The PDK used here is IHP SG13G2 with a modified .lib file: the timing, capacitance and power values were changed, while the .lef, .gds and wire RC files are unchanged. All results below are for the modified .lib, and differ from what the original PDK gives.

## config.mk

```make
export PLATFORM = ihp-sg13g2
export DESIGN_NAME = div_unit_flat
export DESIGN_NICKNAME = d
export VERILOG_FILES = /design/src/rtl/div_if.sv /design/src/rtl/div_unit.sv /design/src/flat_wrapper.sv
export SDC_FILE = /design/constraint.sdc
export NUM_CORES = 1
export LEC_CHECK = 0
export ABC_AREA = 1
export BUFFER_PORTS_ARGS = -buffer_cell sg13g2_buf_2
export CORE_ASPECT_RATIO = 1.4
export CORE_MARGIN = 18
export CORE_UTILIZATION = 65
export CTS_CLUSTER_DIAMETER = 30
export CTS_CLUSTER_SIZE = 8
export DETAILED_ROUTE_END_ITERATION = 6
export LIB_FILES = /design/modified/sg13g2_stdcell_typ_1p20V_25C.lib
export PLACE_DENSITY = 0.94
export SLEW_MARGIN = 0
export SYNTH_ARGS = -nofsm -noshare
export SYNTH_HDL_FRONTEND = slang
export SYNTH_SLANG_ARGS = --single-unit
```

## constraint.sdc

```tcl
create_clock -name clk -period 8.6 [get_ports clk]
set_clock_uncertainty 0.15 [all_clocks]
set_input_delay 1.72 -clock clk [delete_from_list [all_inputs] [get_ports clk]]
set_output_delay 1.72 -clock clk [all_outputs]
set_load 0.005 [all_outputs]
```

## src/rtl/div_if.sv

```systemverilog
// div_if: request/response bundle between the CPU datapath and the divider
interface div_if #(parameter int WIDTH = 32);
    logic [WIDTH-1:0]   a;
    logic [WIDTH-1:0]   b;
    logic               start;
    logic               is_signed;
    logic               busy;
    logic               divfinish;
    logic               div_by_zero;
    logic [2*WIDTH-1:0] y;
    modport master (output a, b, start, is_signed, input busy, divfinish, div_by_zero, y);
    modport slave (input a, b, start, is_signed, output busy, divfinish, div_by_zero, y);
endinterface

```

## src/rtl/div_unit.sv

```systemverilog
// div_unit: sequential restoring divider for div/divu, one quotient bit per clock;
// defining DIV_EARLY_OUT_EN finishes in one edge when |a| < |b|
module div_unit #(
    parameter int WIDTH = 32
) (
    input logic  clk,
    input logic  rst_n,
    div_if.slave bus
);
    localparam int CW = $clog2(WIDTH + 1);
    typedef enum logic [1:0] {IDLE, CALC, FIX} state_t;
    state_t             state_q, state_d;
    logic [WIDTH-1:0]   rem_q, quo_q, dvsr_q, abs_a, abs_b;
    logic [CW-1:0]      cnt_q;
    logic               sgn_quo_q, sgn_rem_q, dbz_q;
    logic [WIDTH:0]     trial;
    logic               b_zero, early;
    logic [2*WIDTH-1:0] y_q;
    logic               fin_q, dbz_out_q;
    assign abs_a = (bus.is_signed && bus.a[WIDTH-1]) ? -bus.a : bus.a;
    assign abs_b = (bus.is_signed && bus.b[WIDTH-1]) ? -bus.b : bus.b;
    assign b_zero = (bus.b == '0);
    assign trial = {rem_q, quo_q[WIDTH-1]} - {1'b0, dvsr_q};
`ifdef DIV_EARLY_OUT_EN
    assign early = !b_zero && (abs_a < abs_b);
`else
    assign early = 1'b0;
`endif
    assign bus.busy = (state_q != IDLE);
    assign bus.y = y_q;
    assign bus.divfinish = fin_q;
    assign bus.div_by_zero = dbz_out_q;
    // next state: launch from IDLE, iterate WIDTH times, one FIX edge to publish
    always_comb begin
        state_d = state_q;
        case (state_q)
            IDLE:    state_d = bus.start ? ((b_zero || early) ? FIX : CALC) : IDLE;
            CALC:    state_d = (cnt_q == CW'(1)) ? FIX : CALC;
            FIX:     state_d = IDLE;
            default: state_d = IDLE;
        endcase
    end
    // state register and datapath; the divide-by-zero result is preloaded so FIX needs no special case
    always_ff @(posedge clk) begin
        if (!rst_n) begin
            state_q   <= IDLE;
            rem_q     <= '0;
            quo_q     <= '0;
            dvsr_q    <= '0;
            cnt_q     <= '0;
            sgn_quo_q <= 1'b0;
            sgn_rem_q <= 1'b0;
            dbz_q     <= 1'b0;
            y_q       <= '0;
            fin_q     <= 1'b0;
            dbz_out_q <= 1'b0;
        end else begin
            state_q <= state_d;
            fin_q   <= 1'b0;
            case (state_q)
                IDLE: if (bus.start) begin
                    dvsr_q    <= abs_b;
                    cnt_q     <= CW'(WIDTH);
                    dbz_q     <= b_zero;
                    rem_q     <= b_zero ? bus.a : (early ? abs_a : '0);
                    quo_q     <= b_zero ? '1 : (early ? '0 : abs_a);
                    sgn_quo_q <= !b_zero && bus.is_signed && (bus.a[WIDTH-1] ^ bus.b[WIDTH-1]);
                    sgn_rem_q <= !b_zero && bus.is_signed && bus.a[WIDTH-1];
                end
                CALC: begin
                    rem_q <= trial[WIDTH] ? {rem_q[WIDTH-2:0], quo_q[WIDTH-1]} : trial[WIDTH-1:0];
                    quo_q <= {quo_q[WIDTH-2:0], !trial[WIDTH]};
                    cnt_q <= cnt_q - CW'(1);
                end
                FIX: begin
                    y_q       <= {sgn_rem_q ? -rem_q : rem_q, sgn_quo_q ? -quo_q : quo_q};
                    fin_q     <= 1'b1;
                    dbz_out_q <= dbz_q;
                end
                default: ;
            endcase
        end
    end
endmodule

```

## src/flat_wrapper.sv

```systemverilog
// flat-port wrapper written by rule: the top's interface ports become plain ports
module div_unit_flat 
#(
    parameter int WIDTH = 32
)
  (clk, rst_n, bus_a, bus_b, bus_start, bus_is_signed, bus_busy, bus_divfinish, bus_div_by_zero, bus_y);
  div_if #(.WIDTH(WIDTH)) bus_i ();
  input logic clk;
  input logic rst_n;
  input wire logic [$bits(bus_i.a)-1:0] bus_a;
  input wire logic [$bits(bus_i.b)-1:0] bus_b;
  input wire logic [$bits(bus_i.start)-1:0] bus_start;
  input wire logic [$bits(bus_i.is_signed)-1:0] bus_is_signed;
  output wire logic [$bits(bus_i.busy)-1:0] bus_busy;
  output wire logic [$bits(bus_i.divfinish)-1:0] bus_divfinish;
  output wire logic [$bits(bus_i.div_by_zero)-1:0] bus_div_by_zero;
  output wire logic [$bits(bus_i.y)-1:0] bus_y;
  assign bus_i.a = bus_a;
  assign bus_i.b = bus_b;
  assign bus_i.start = bus_start;
  assign bus_i.is_signed = bus_is_signed;
  assign bus_busy = bus_i.busy;
  assign bus_divfinish = bus_i.divfinish;
  assign bus_div_by_zero = bus_i.div_by_zero;
  assign bus_y = bus_i.y;
  div_unit #(.WIDTH(WIDTH)) u_core (.clk(clk), .rst_n(rst_n), .bus(bus_i));
endmodule
```

## ihp-sg13g2_excerpts/config.mk

```make
# From ihp-sg13g2/config.mk (excerpt)
# The design's config.mk overrides what is set with ?=.
export DONT_USE_CELLS += \
sg13g2_lgcp_1 \
sg13g2_sighold \
sg13g2_slgcp_1 \
sg13g2_dfrbp_2
export IO_PLACER_V ?= Metal2
export IO_PLACER_H ?= Metal3
export CORE_MARGIN ?= 17.5
export PLACE_DENSITY ?= 0.65
export MIN_ROUTING_LAYER    ?= Metal2
export MAX_ROUTING_LAYER    ?= Metal5
```

## ihp-sg13g2_excerpts/tech.lef

```lef
# From ihp-sg13g2/lef/sg13g2_tech.lef (excerpt)
LAYER Metal2
  TYPE ROUTING ;
  DIRECTION VERTICAL ;
  PITCH 0.48 ;
  WIDTH 0.20 ;
END Metal2
LAYER Metal3
  TYPE ROUTING ;
  DIRECTION HORIZONTAL ;
  PITCH 0.42 ;
  WIDTH 0.20 ;
END Metal3
LAYER Metal4
  TYPE ROUTING ;
  DIRECTION VERTICAL ;
  PITCH 0.48 ;
  WIDTH 0.20 ;
END Metal4
LAYER Metal5
  TYPE ROUTING ;
  DIRECTION HORIZONTAL ;
  PITCH 0.42 ;
  WIDTH 0.20 ;
END Metal5
# From ihp-sg13g2/lef/sg13g2_stdcell.lef (excerpt)
SITE CoreSite
  CLASS CORE ;
  SIZE 0.48 BY 3.78 ;
END CoreSite
```

## ihp-sg13g2_excerpts/setRC.tcl

```tcl
# From ihp-sg13g2/setRC.tcl (excerpt)
# Resistance in kohm and capacitance in pF, per um of wire. Final timing uses extracted values instead.
set_layer_rc -layer Metal2 -resistance 2.53519E-03 -capacitance 1.69121E-04
set_layer_rc -layer Metal3 -resistance 1.54329E-03 -capacitance 1.82832E-04
set_layer_rc -layer Metal4 -resistance 6.31424E-04 -capacitance 1.66454E-04
set_layer_rc -layer Metal5 -resistance 6.84051E-04 -capacitance 8.57431E-05
set_wire_rc -signal -resistance 2.07259E-03 -capacitance 1.73072E-04
set_wire_rc -clock -resistance 2.48603E-03 -capacitance 1.44812E-04
```

## ihp-sg13g2_excerpts/modified/cells.lib

```liberty
/* modified .lib: these are not the original PDK's values */
/* An excerpt, not the whole library; the values are the modified ones that the flow read. Cells:
   for some kinds of gate, the type with the most instances after synthesis. Some cells of the worst
   setup path after layout are included. Some of that path's arcs have their delay table, with only
   the index points near the path's slews and loads. Where several tables fit an arc's edges, the
   slowest sets its delay; tables that set no delay on this path are left out. The other tables are
   samples, cut to their first index points. Everything else is left out. */
/* /design/modified/sg13g2_stdcell_typ_1p20V_25C.lib (modified) */
library (sg13g2_stdcell_typ_1p20V_25C) {
  delay_model : table_lookup;
  capacitive_load_unit (1,pf);
  leakage_power_unit : "1pW";
  time_unit : "1ns";
  voltage_unit : "1V";
  input_threshold_pct_fall : 50;
  input_threshold_pct_rise : 50;
  nom_voltage : 1.2;
  output_threshold_pct_fall : 50;
  output_threshold_pct_rise : 50;
  slew_lower_threshold_pct_fall : 20;
  slew_lower_threshold_pct_rise : 20;
  slew_upper_threshold_pct_fall : 80;
  slew_upper_threshold_pct_rise : 80;
  power_lut_template (POWER_7x7ds1) {
    variable_1 : input_transition_time;
    variable_2 : total_output_net_capacitance;
  }
  lu_table_template (TIMING_DELAY_7x7ds1) {
    variable_1 : input_net_transition;
    variable_2 : total_output_net_capacitance;
  }
  power_lut_template (passive_POWER_7x1ds1) {
    variable_1 : input_transition_time;
  }
  cell (sg13g2_a21oi_1) {
    area : 9.072;
    cell_leakage_power : 130.504;
    pin (Y) {
      direction : "output";
      function : "!((A1*A2)+B1)";
      timing () {
        related_pin : "B1";
        timing_sense : negative_unate;
        timing_type : combinational;
        when : "(A1 * !A2)";
        cell_fall (TIMING_DELAY_7x7ds1) {
          index_1 ("0.0186, 0.0966, 0.174");
          index_2 ("0.001, 0.0234, 0.039");
          values ( \
            "0.0271585, 0.0907108, 0.133078", \
            "0.0537392, 0.147038, 0.193104", \
            "0.0678837, 0.189123, 0.24313" \
          );
        }
      }
    }
    pin (A1) {
      direction : "input";
      capacitance : 0.00355643;
    }
    pin (A2) {
      direction : "input";
      capacitance : 0.0035984;
    }
    pin (B1) {
      direction : "input";
      capacitance : 0.00339638;
    }
  }
  cell (sg13g2_and3_1) {
    area : 12.7008;
    cell_leakage_power : 104.13;
    pin (X) {
      direction : "output";
      function : "(A*B*C)";
      timing () {
        related_pin : "A";
        timing_sense : positive_unate;
        timing_type : combinational;
        cell_rise (TIMING_DELAY_7x7ds1) {
          index_1 ("0.0186, 0.0966");
          index_2 ("0.001, 0.0234");
          values ( \
            "0.0872034, 0.160543", \
            "0.118049, 0.191883" \
          );
        }
      }
    }
    pin (A) {
      direction : "input";
      capacitance : 0.00253572;
    }
    pin (B) {
      direction : "input";
      capacitance : 0.00251441;
    }
    pin (C) {
      direction : "input";
      capacitance : 0.00252248;
    }
  }
  cell (sg13g2_buf_1) {
    area : 7.2576;
    cell_leakage_power : 109.214;
    pin (X) {
      direction : "output";
      function : "A";
      timing () {
        related_pin : "A";
        timing_sense : positive_unate;
        timing_type : combinational;
        cell_fall (TIMING_DELAY_7x7ds1) {
          index_1 ("0.0186, 0.0966, 0.174, 0.3294, 0.6408");
          index_2 ("0.0234, 0.039, 0.0648, 0.108");
          values ( \
            "0.159679, 0.211306, 0.296249, 0.438296", \
            "0.210361, 0.262086, 0.347097, 0.489162", \
            "0.241927, 0.293813, 0.37905, 0.521058", \
            "0.287992, 0.339737, 0.425069, 0.567124", \
            "0.351163, 0.40296, 0.488089, 0.629648" \
          );
        }
      }
    }
    pin (A) {
      direction : "input";
      capacitance : 0.002535;
    }
  }
  cell (sg13g2_buf_2) {
    area : 9.072;
    pin (X) {
      direction : "output";
      function : "A";
      timing () {
        related_pin : "A";
        timing_sense : positive_unate;
        timing_type : combinational;
        cell_fall (TIMING_DELAY_7x7ds1) {
          index_1 ("0.0186, 0.0966");
          index_2 ("0.001, 0.0468");
          values ( \
            "0.0903506, 0.181401", \
            "0.144046, 0.237021" \
          );
        }
      }
    }
    pin (A) {
      direction : "input";
      capacitance : 0.00293357;
    }
  }
  cell (sg13g2_dfrbpq_1) {
    area : 48.9888;
    cell_leakage_power : 571.778;
    pin (Q) {
      direction : "output";
      function : "IQ";
      timing () {
        related_pin : "CLK";
        timing_sense : non_unate;
        timing_type : rising_edge;
        cell_rise (TIMING_DELAY_7x7ds1) {
          index_1 ("0.0186, 0.0966, 0.174");
          index_2 ("0.001, 0.0234");
          values ( \
            "0.192264, 0.272514", \
            "0.238476, 0.319433", \
            "0.270049, 0.350857" \
          );
        }
      }
    }
    pin (CLK) {
      direction : "input";
      capacitance : 0.00326822;
      internal_power () {
        rise_power (passive_POWER_7x1ds1) {
          index_1 ("0.0186, 0.0966");
          values ( \
            "0.0109363, 0.0105539" \
          );
        }
      }
    }
    pin (D) {
      direction : "input";
      capacitance : 0.00167515;
    }
    pin (RESET_B) {
      direction : "input";
      capacitance : 0.00600226;
    }
    ff (IQ,IQN) {
      clear : "RESET_B'";
      clocked_on : "CLK";
      next_state : "D";
    }
  }
  cell (sg13g2_inv_1) {
    area : 5.4432;
    cell_leakage_power : 63.6332;
    pin (Y) {
      direction : "output";
      function : "!(A)";
      timing () {
        related_pin : "A";
        timing_sense : negative_unate;
        timing_type : combinational;
        cell_rise (TIMING_DELAY_7x7ds1) {
          index_1 ("0.0186, 0.0966, 0.174");
          index_2 ("0.001, 0.0234, 0.039");
          values ( \
            "0.0195365, 0.0806521, 0.12173", \
            "0.0378417, 0.12101, 0.163725", \
            "0.0469863, 0.152978, 0.200675" \
          );
        }
      }
    }
    pin (A) {
      direction : "input";
      capacitance : 0.00249468;
    }
  }
  cell (sg13g2_nand2_1) {
    area : 7.2576;
    cell_leakage_power : 46.31;
    pin (Y) {
      direction : "output";
      function : "!(A*B)";
    }
    pin (A) {
      direction : "input";
      capacitance : 0.0023376;
    }
    pin (B) {
      direction : "input";
      capacitance : 0.00241228;
    }
  }
  cell (sg13g2_nand2b_2) {
    area : 14.5152;
    pin (Y) {
      direction : "output";
      function : "!(!A_N*B)";
      timing () {
        related_pin : "B";
        timing_sense : negative_unate;
        timing_type : combinational;
        cell_fall (TIMING_DELAY_7x7ds1) {
          index_1 ("0.0186, 0.0966");
          index_2 ("0.001, 0.0468");
          values ( \
            "0.0288713, 0.135551", \
            "0.0509758, 0.178895" \
          );
        }
      }
    }
    pin (A_N) {
      direction : "input";
      capacitance : 0.00178174;
    }
    pin (B) {
      direction : "input";
      capacitance : 0.00454868;
    }
  }
  cell (sg13g2_nor2_1) {
    area : 7.2576;
    cell_leakage_power : 46.4372;
    pin (Y) {
      direction : "output";
      function : "!(A+B)";
      timing () {
        related_pin : "B";
        timing_sense : negative_unate;
        timing_type : combinational;
        cell_rise (TIMING_DELAY_7x7ds1) {
          index_1 ("0.0186, 0.0966");
          index_2 ("0.001, 0.0234");
          values ( \
            "0.0326082, 0.154453", \
            "0.0536528, 0.186933" \
          );
        }
      }
      internal_power () {
        related_pin : "B";
        rise_power (POWER_7x7ds1) {
          index_1 ("0.0186, 0.0966");
          index_2 ("0.001, 0.0234, 0.039");
          values ( \
            "0.00294143, 0.0034916, 0.0034949", \
            "0.00283158, 0.00315806, 0.00320483" \
          );
        }
      }
    }
    pin (A) {
      direction : "input";
      capacitance : 0.00255417;
    }
    pin (B) {
      direction : "input";
      capacitance : 0.00245201;
    }
  }
  cell (sg13g2_nor2_2) {
    area : 10.8864;
    pin (Y) {
      direction : "output";
      function : "!(A+B)";
      timing () {
        related_pin : "B";
        timing_sense : negative_unate;
        timing_type : combinational;
        cell_rise (TIMING_DELAY_7x7ds1) {
          index_1 ("0.0186, 0.0966");
          index_2 ("0.001, 0.0234, 0.039, 0.0648");
          values ( \
            "0.028576, 0.0913718, 0.133377, 0.20218", \
            "0.0474581, 0.122583, 0.165531, 0.234816" \
          );
        }
      }
    }
    pin (A) {
      direction : "input";
      capacitance : 0.00487479;
    }
    pin (B) {
      direction : "input";
      capacitance : 0.00470763;
    }
  }
  cell (sg13g2_nor2b_2) {
    area : 12.7008;
    pin (Y) {
      direction : "output";
      function : "!(A+!B_N)";
      timing () {
        related_pin : "B_N";
        timing_sense : positive_unate;
        timing_type : combinational;
        cell_rise (TIMING_DELAY_7x7ds1) {
          index_1 ("0.0186, 0.0966, 0.174");
          index_2 ("0.001, 0.0468");
          values ( \
            "0.0722727, 0.196863", \
            "0.107257, 0.231957", \
            "0.130484, 0.255913" \
          );
        }
      }
    }
    pin (A) {
      direction : "input";
      capacitance : 0.00476419;
    }
    pin (B_N) {
      direction : "input";
      capacitance : 0.00225159;
    }
  }
  cell (sg13g2_o21ai_1) {
    area : 9.072;
    cell_leakage_power : 93.7136;
    pin (Y) {
      direction : "output";
      function : "!((A1+A2)*B1)";
      timing () {
        related_pin : "A1";
        timing_sense : negative_unate;
        timing_type : combinational;
        cell_rise (TIMING_DELAY_7x7ds1) {
          index_1 ("0.0186, 0.0966, 0.174");
          index_2 ("0.001, 0.0234, 0.039");
          values ( \
            "0.0922413, 0.308605, 0.456758", \
            "0.131581, 0.353324, 0.501867", \
            "0.15716, 0.391596, 0.540683" \
          );
        }
      }
    }
    pin (A1) {
      direction : "input";
      capacitance : 0.00397843;
    }
    pin (A2) {
      direction : "input";
      capacitance : 0.00394191;
    }
    pin (B1) {
      direction : "input";
      capacitance : 0.00378736;
    }
  }
  cell (sg13g2_tiehi) {
    area : 7.2576;
    cell_leakage_power : 63.292;
    pin (L_HI) {
      direction : "output";
      function : "1";
    }
  }
  cell (sg13g2_xnor2_1) {
    area : 14.5152;
    cell_leakage_power : 153.866;
    pin (Y) {
      direction : "output";
      function : "!(A^B)";
      timing () {
        related_pin : "A";
        timing_sense : non_unate;
        timing_type : combinational;
        cell_rise (TIMING_DELAY_7x7ds1) {
          index_1 ("0.0186, 0.0966");
          index_2 ("0.001, 0.0234, 0.039");
          values ( \
            "0.0478686, 0.164045, 0.243185", \
            "0.0721053, 0.192353, 0.271814" \
          );
        }
      }
      internal_power () {
        related_pin : "B";
        rise_power (POWER_7x7ds1) {
          index_1 ("0.0186, 0.0966");
          index_2 ("0.001, 0.0234, 0.039");
          values ( \
            "0.0120115, 0.0119616, 0.0116891", \
            "0.0115024, 0.0117404, 0.0116826" \
          );
        }
      }
    }
    pin (A) {
      direction : "input";
      capacitance : 0.00567801;
    }
    pin (B) {
      direction : "input";
      capacitance : 0.00513919;
    }
  }
}
```

# results with the modified .lib
### Cells and area after synthesis, for the excerpt's cell types

Instances and area:

| library cell | number | area of all instances (µm²) |
|---|---|---|
| nor2_1 | 288 | 2090.2 |
| dfrbpq_1 | 173 | 8475.1 |
| nand2_1 | 161 | 1168.5 |
| a21oi_1 | 134 | 1215.6 |
| inv_1 | 113 | 615.1 |
| xnor2_1 | 105 | 1524.1 |
| o21ai_1 | 73 | 662.3 |
| buf_1 | 73 | 529.8 |
| nor2_2 | 18 | 196.0 |
| nor2b_2 | 16 | 203.2 |
| nand2b_2 | 9 | 130.6 |
| buf_2 | 7 | 63.5 |
| and3_1 | 1 | 12.7 |
| tiehi | 1 | 7.3 |
| types not in the excerpt (21) | 378 | 4146.1 |
| all cells | 1550 | 21039.9 |

### Cell delays on the worst setup path of the routed design

Extracted parasitics: loads include the wires, and delays are computed at the effective capacitance, not at the whole load.

| start of the path | value |
|---|---|
| path type | input to register |
| arrival at the input port | 1.7200 ns |

Arc by arc:

| library cell | timing arc | edge in and out | wire delay to the input (ns) | input slew (ns) | load capacitance (pF) | arc delay (ns) | output arrival (ns) |
|---|---|---|---|---|---|---|---|
| buf_2 | A -> X | fall -> fall | 0.0000 | 0.0001 | 0.0184 | 0.1119 | 1.8320 |
| nor2_2 | A -> Y | fall -> rise | 0.0002 | 0.0584 | 0.0108 | 0.0756 | 1.9078 |
| nand3b_1 | B -> Y | rise -> fall | 0.0000 | 0.0590 | 0.0142 | 0.1592 | 2.0671 |
| nor3_2 | C -> Y | fall -> rise | 0.0002 | 0.1472 | 0.0072 | 0.1005 | 2.1679 |
| nor2b_2 | B_N -> Y | rise -> rise | 0.0001 | 0.0901 | 0.0100 | 0.1288 | 2.2968 |
| nand2b_2 | B -> Y | rise -> fall | 0.0001 | 0.0558 | 0.0116 | 0.0665 | 2.3633 |
| nor3_2 | C -> Y | fall -> rise | 0.0000 | 0.0538 | 0.0100 | 0.0904 | 2.4538 |
| nor2b_2 | B_N -> Y | rise -> rise | 0.0001 | 0.0918 | 0.0087 | 0.1261 | 2.5800 |
| nor2b_2 | B_N -> Y | rise -> rise | 0.0001 | 0.0517 | 0.0065 | 0.1020 | 2.6821 |
| nor2b_2 | B_N -> Y | rise -> rise | 0.0000 | 0.0438 | 0.0079 | 0.1022 | 2.7844 |
| nor2b_2 | B_N -> Y | rise -> rise | 0.0001 | 0.0490 | 0.0058 | 0.0990 | 2.8834 |
| nor2b_2 | B_N -> Y | rise -> rise | 0.0000 | 0.0418 | 0.0076 | 0.1006 | 2.9841 |
| [11 not listed] | -- | -- | -- | -- | -- | -- | -- |
| nand2b_2 | B -> Y | rise -> fall | 0.0001 | 0.0552 | 0.0087 | 0.0587 | 3.7766 |
| nor2_2 | B -> Y | fall -> rise | 0.0001 | 0.0455 | 0.0096 | 0.0607 | 3.8373 |
| nand2b_2 | B -> Y | rise -> fall | 0.0000 | 0.0544 | 0.0089 | 0.0590 | 3.8963 |
| nor2_2 | B -> Y | fall -> rise | 0.0001 | 0.0459 | 0.0121 | 0.0684 | 3.9648 |
| nand2b_2 | B -> Y | rise -> fall | 0.0001 | 0.0636 | 0.0216 | 0.0949 | 4.0599 |
| nor2_2 | B -> Y | fall -> rise | 0.0006 | 0.0846 | 0.0260 | 0.1248 | 4.1853 |
| nor2_2 | B -> Y | rise -> fall | 0.0002 | 0.1156 | 0.0206 | 0.0798 | 4.2653 |
| buf_1 | A -> X | fall -> fall | 0.0002 | 0.0804 | 0.0422 | 0.2610 | 4.5265 |
| buf_1 | A -> X | fall -> fall | 0.0012 | 0.2009 | 0.0287 | 0.2674 | 4.7951 |
| a221oi_1 | B1 -> Y | fall -> rise | 0.0002 | 0.1424 | 0.0053 | 0.2114 | 5.0067 |
| a21oi_1 | B1 -> Y | rise -> fall | 0.0000 | 0.1682 | 0.0061 | 0.0938 | 5.1006 |
| nor2_1 | B -> Y | fall -> rise | 0.0001 | 0.0893 | 0.0034 | 0.0658 | 5.1664 |

| end of the path | value |
|---|---|
| arrival time | 5.1664 ns |
| data required time | 8.9282 ns |
| path slack | 3.7618 ns |

# results with the modified .lib
==> key figures <==
Yosys
  – Yosys synthesis warning count: 1
  – Distinct cells, synth: 35
  – #FFs+latches synth: 173
  – Synthesized area: 21000 µm²
  – Mapped Cells: 1550
  – Syn avg cell area: 13.6 µm²
  – Post-synthesis sequential area ratio: 40.3%

Pwr
  – Clk pwr share: 40.2%
  – Switching Fraction: 22.1%
  – Sw power: 0.627 mW
  – Maximum VDD drop: 0.00160 V
  – Internal power: 2.21 mW
  – Comb pwr share: 18.3%
  – Power Density: 113 nW/µm²
  – Total Power: 2.84 mW
  – Pleak: 615 nW
  – Flop pwr share: 41.5%

Floorplanning
  – Std-Cell Core Area: 32100 µm²
  – Initial Util: 65.5%
  – Chip Height: 249 µm
  – I/O Pins: 135
  – Die width: 188 µm
  – Area of the die: 46800 µm²
  – Row cnt: 56
  – Tapcells: 0

Placement
  – Detail Placement HPWL: 38.3 mm
  – PortBufs: 134
  – Placed insts: 1884
  – Gpl congestion: 0.532

Hold path
  – Worst hold stages: 2
  – Worst Min Path Start: u_core.bus.y[32]$_SDFFE_PN0P_
  – Worst Hold Endpoint: u_core.bus.y[32]$_SDFFE_PN0P_
  – Min-delay worst type: flip-flop to flip-flop

Setup path
  – Worst r2r path cells: 43
  – Crit path largest cell delay: 0.27 ns
  – Critical path origin: bus_b[0]
  – CP max stage cell: buf_1
  – Crit end category: flip-flop
  – RR Endpoint: u_core.rem_q[30]$_SDFFE_PN0P_
  – Worst path arrival time: 5.17 ns
  – Cell mode on critical path: nor2_2
  – Crit start category: input pin
  – R2R setup slack: 4.28 ns
  – FF-to-FF Start: u_core.rem_q[0]$_SDFFE_PN0P_
  – Crit Path Class: input pin to flip-flop
  – Data required, critical path: 8.93 ns
  – Crit-path max FO: 8

Route
  – Detail Route Antenna Nets: 0
  – Drt first pass iters: 5
  – Routed WL per cell: 26.5 µm
  – DRT iter0 DRCs: 1231
  – Vias per Instance: 6.31
  – Via count: 12278
  – Post-route DRC: 0
  – Final wirelength: 51.6 mm

Clocking
  – CTS Sinks: 173
  – Clock root buffer: buf_8
  – H-tree depth: 5
  – Clock Latency Late Sink: 0.63 ns
  – PostCTS Resize Cnt: 0
  – Num CTS Buffers: 49
  – Hold buffer count at CTS: 0
  – Clock slew at reported path FFs: 0.05 ns
  – CTS tree: built
  – Setup Fix Bufs, Post-CTS: 0
  – Clk buf depth: 3

STA
  – Slew @ Worst Pin: 0.406 ns
  – Fmax: 0.207 GHz
  – Setup violators final: 0
  – Final Hold Fails: 0
  – Max-fanout violation count: 1
  – Worst hold slack: 0.207 ns
  – Fin. max-slew vios: 0
  – Fin crit share: 56.3%
  – Total negative slack: 0 ns
  – RSZ-0062 raised after global routing: false
  – Fin crit period: 4.84 ns
  – Rel. slew slack: 83.8%

Layout
  – Layout Utilization: 78.3%
  – Antenna Cells: 0
  – Area delta synth->final: 19.5%
  – Multi-input logic area: 11100 µm²
  – Fill cells: 1270
  – Most frequent cells in the layout: nor2_1 (288), dfrbpq_1 (173), tiehi (173), nand2_1 (161), buf_2 (147)
  – Commonest non-fill, non-tap cell in the layout: nor2_1
  – Nets: 2003
  – Layout cell share with drive strength beyond 1: 13.6%
  – Post-route insts no fill: 1946
  – FF+latch area: 8480 µm²

Outcome
  – Status: complete, but fails checks
  – Failing checks: max-fanout violations

Global route
  – Vias in the first global route: 11264
  – First-pass GRT wire length: 78.6 mm
  – Initial antenna violation count: 0
  – Total GRT Usage: 14.6%
  – Overflow after GRT: 0
  – Largest net degree at the start of global routing: 17

Flow run
  – Max Cap Viol: 0
worst max-delay path, delay by kind of cell:
kind / cells / cell delay, ns
buf+inv: 3 / 0.64
simple gates: 30 / 2.49
compound gates: 2 / 0.30
per-layer routing:
layer	part of all wire, %	wire length, µm	vias up	GRT usage (%)
Metal4	14	7230	15	2.98
Metal5	0.17	89	-	0
Metal1	-	-	5815	-
Metal2	50	25600	5524	40.3
Metal3	36	18700	924	18.1
logic make-up (layout without fill, tap and decap cells):
logic type / after synthesis / after routing / synth area share, %
and+or+nand+nor: 716 / 716 / 28.4
AOI/OAI and AO/OA: 317 / 317 / 14.8
buffers and inverters: 206 / 430 / 7.04
DFF: 173 / 173 / 40.3
xor gates and xnor gates: 137 / 137 / 9.45
other: 1 / 173 / 0.0345
synth_stat cells:
cell type    n  area share [%]
a21o_1      10            0.60
a21oi_1    134             5.8
a21oi_2      2            0.14
a221oi_1     6            0.41
a22oi_1     92             4.7
and2_1       1           0.043
and3_1       1           0.060
buf_1       73             2.5
buf_16       1            0.22
buf_2        7            0.30
buf_4        2            0.14
buf_8        7            0.78
dfrbpq_1   173              40
inv_1      113             2.9
inv_2        2           0.069
inv_8        1           0.086
nand2_1    161             5.6
nand2_2      8            0.41
nand2b_1     7            0.30
nand2b_2     9            0.62
nand3_1      6            0.26
nand3b_1     3            0.18
nand4_1      2            0.10
nor2_1     288             9.9
nor2_2      18            0.93
nor2b_1    107             4.6
nor2b_2     16            0.97
nor3_1      64             2.8
nor3_2      11            0.85
nor4_1      13            0.67
nor4_2       1            0.10
o21ai_1     73             3.1
tiehi        1           0.034
xnor2_1    105             7.2
xor2_1      32             2.2
registers in the layout, summed over array words and instances (netlist names):
| register | cells |
|---|---|
| u_core.sgn_quo_q | 1 |
| u_core.bus.y | 64 |
| u_core.state_q | 2 |
| u_core.bus.div_by_zero | 1 |
| u_core.cnt_q | 6 |
| u_core.sgn_rem_q | 1 |
| u_core.bus.divfinish | 1 |
| u_core.quo_q | 32 |
| u_core.dbz_q | 1 |
| u_core.rem_q | 32 |
| u_core.dvsr_q | 32 |
metrics by stage:
stage	setup slack [ns]	area, µm²
after floorplan	4.10	22300
after global placement	3.36	23500
after detailed placement	3.19	23500
after CTS	3.83	25200
after global routing	3.52	25200
final	3.76	25200
final cells by class:
| type | count | area share [%] |
|---|---|---|
| Inverter | 116 | 2.58 |
| Multi-Input combinational cell | 1170 | 44.1 |
| Sequential cell | 173 | 33.7 |
| Clock buffer | 62 | 6.45 |
| Tie cell | 173 | 4.99 |
| Timing Repair Buffer | 252 | 8.24 |
worst max path at each step:
stage / end
2_1_floorplan: u_core.quo_q[15]$_SDFFE_PN0P_
3_3_place_gp: u_core.quo_q[15]$_SDFFE_PN0P_
3_5_place_dp: u_core.quo_q[15]$_SDFFE_PN0P_
4_1_cts: u_core.quo_q[15]$_SDFFE_PN0P_
5_1_grt: u_core.quo_q[15]$_SDFFE_PN0P_
6_report: u_core.quo_q[15]$_SDFFE_PN0P_
power by group through the flow:
stage	Clock [mW]	Combinational, mW	Sequential [mW]
6_report	1.14	0.519	1.18
5_1_grt	1.18	0.562	1.18
3_3_place_gp	0	0.475	1.19
4_1_cts	1.14	0.506	1.18
3_5_place_dp	0	0.490	1.19
2_1_floorplan	0	0.393	1.18
(Power assumes the default switching activity.)
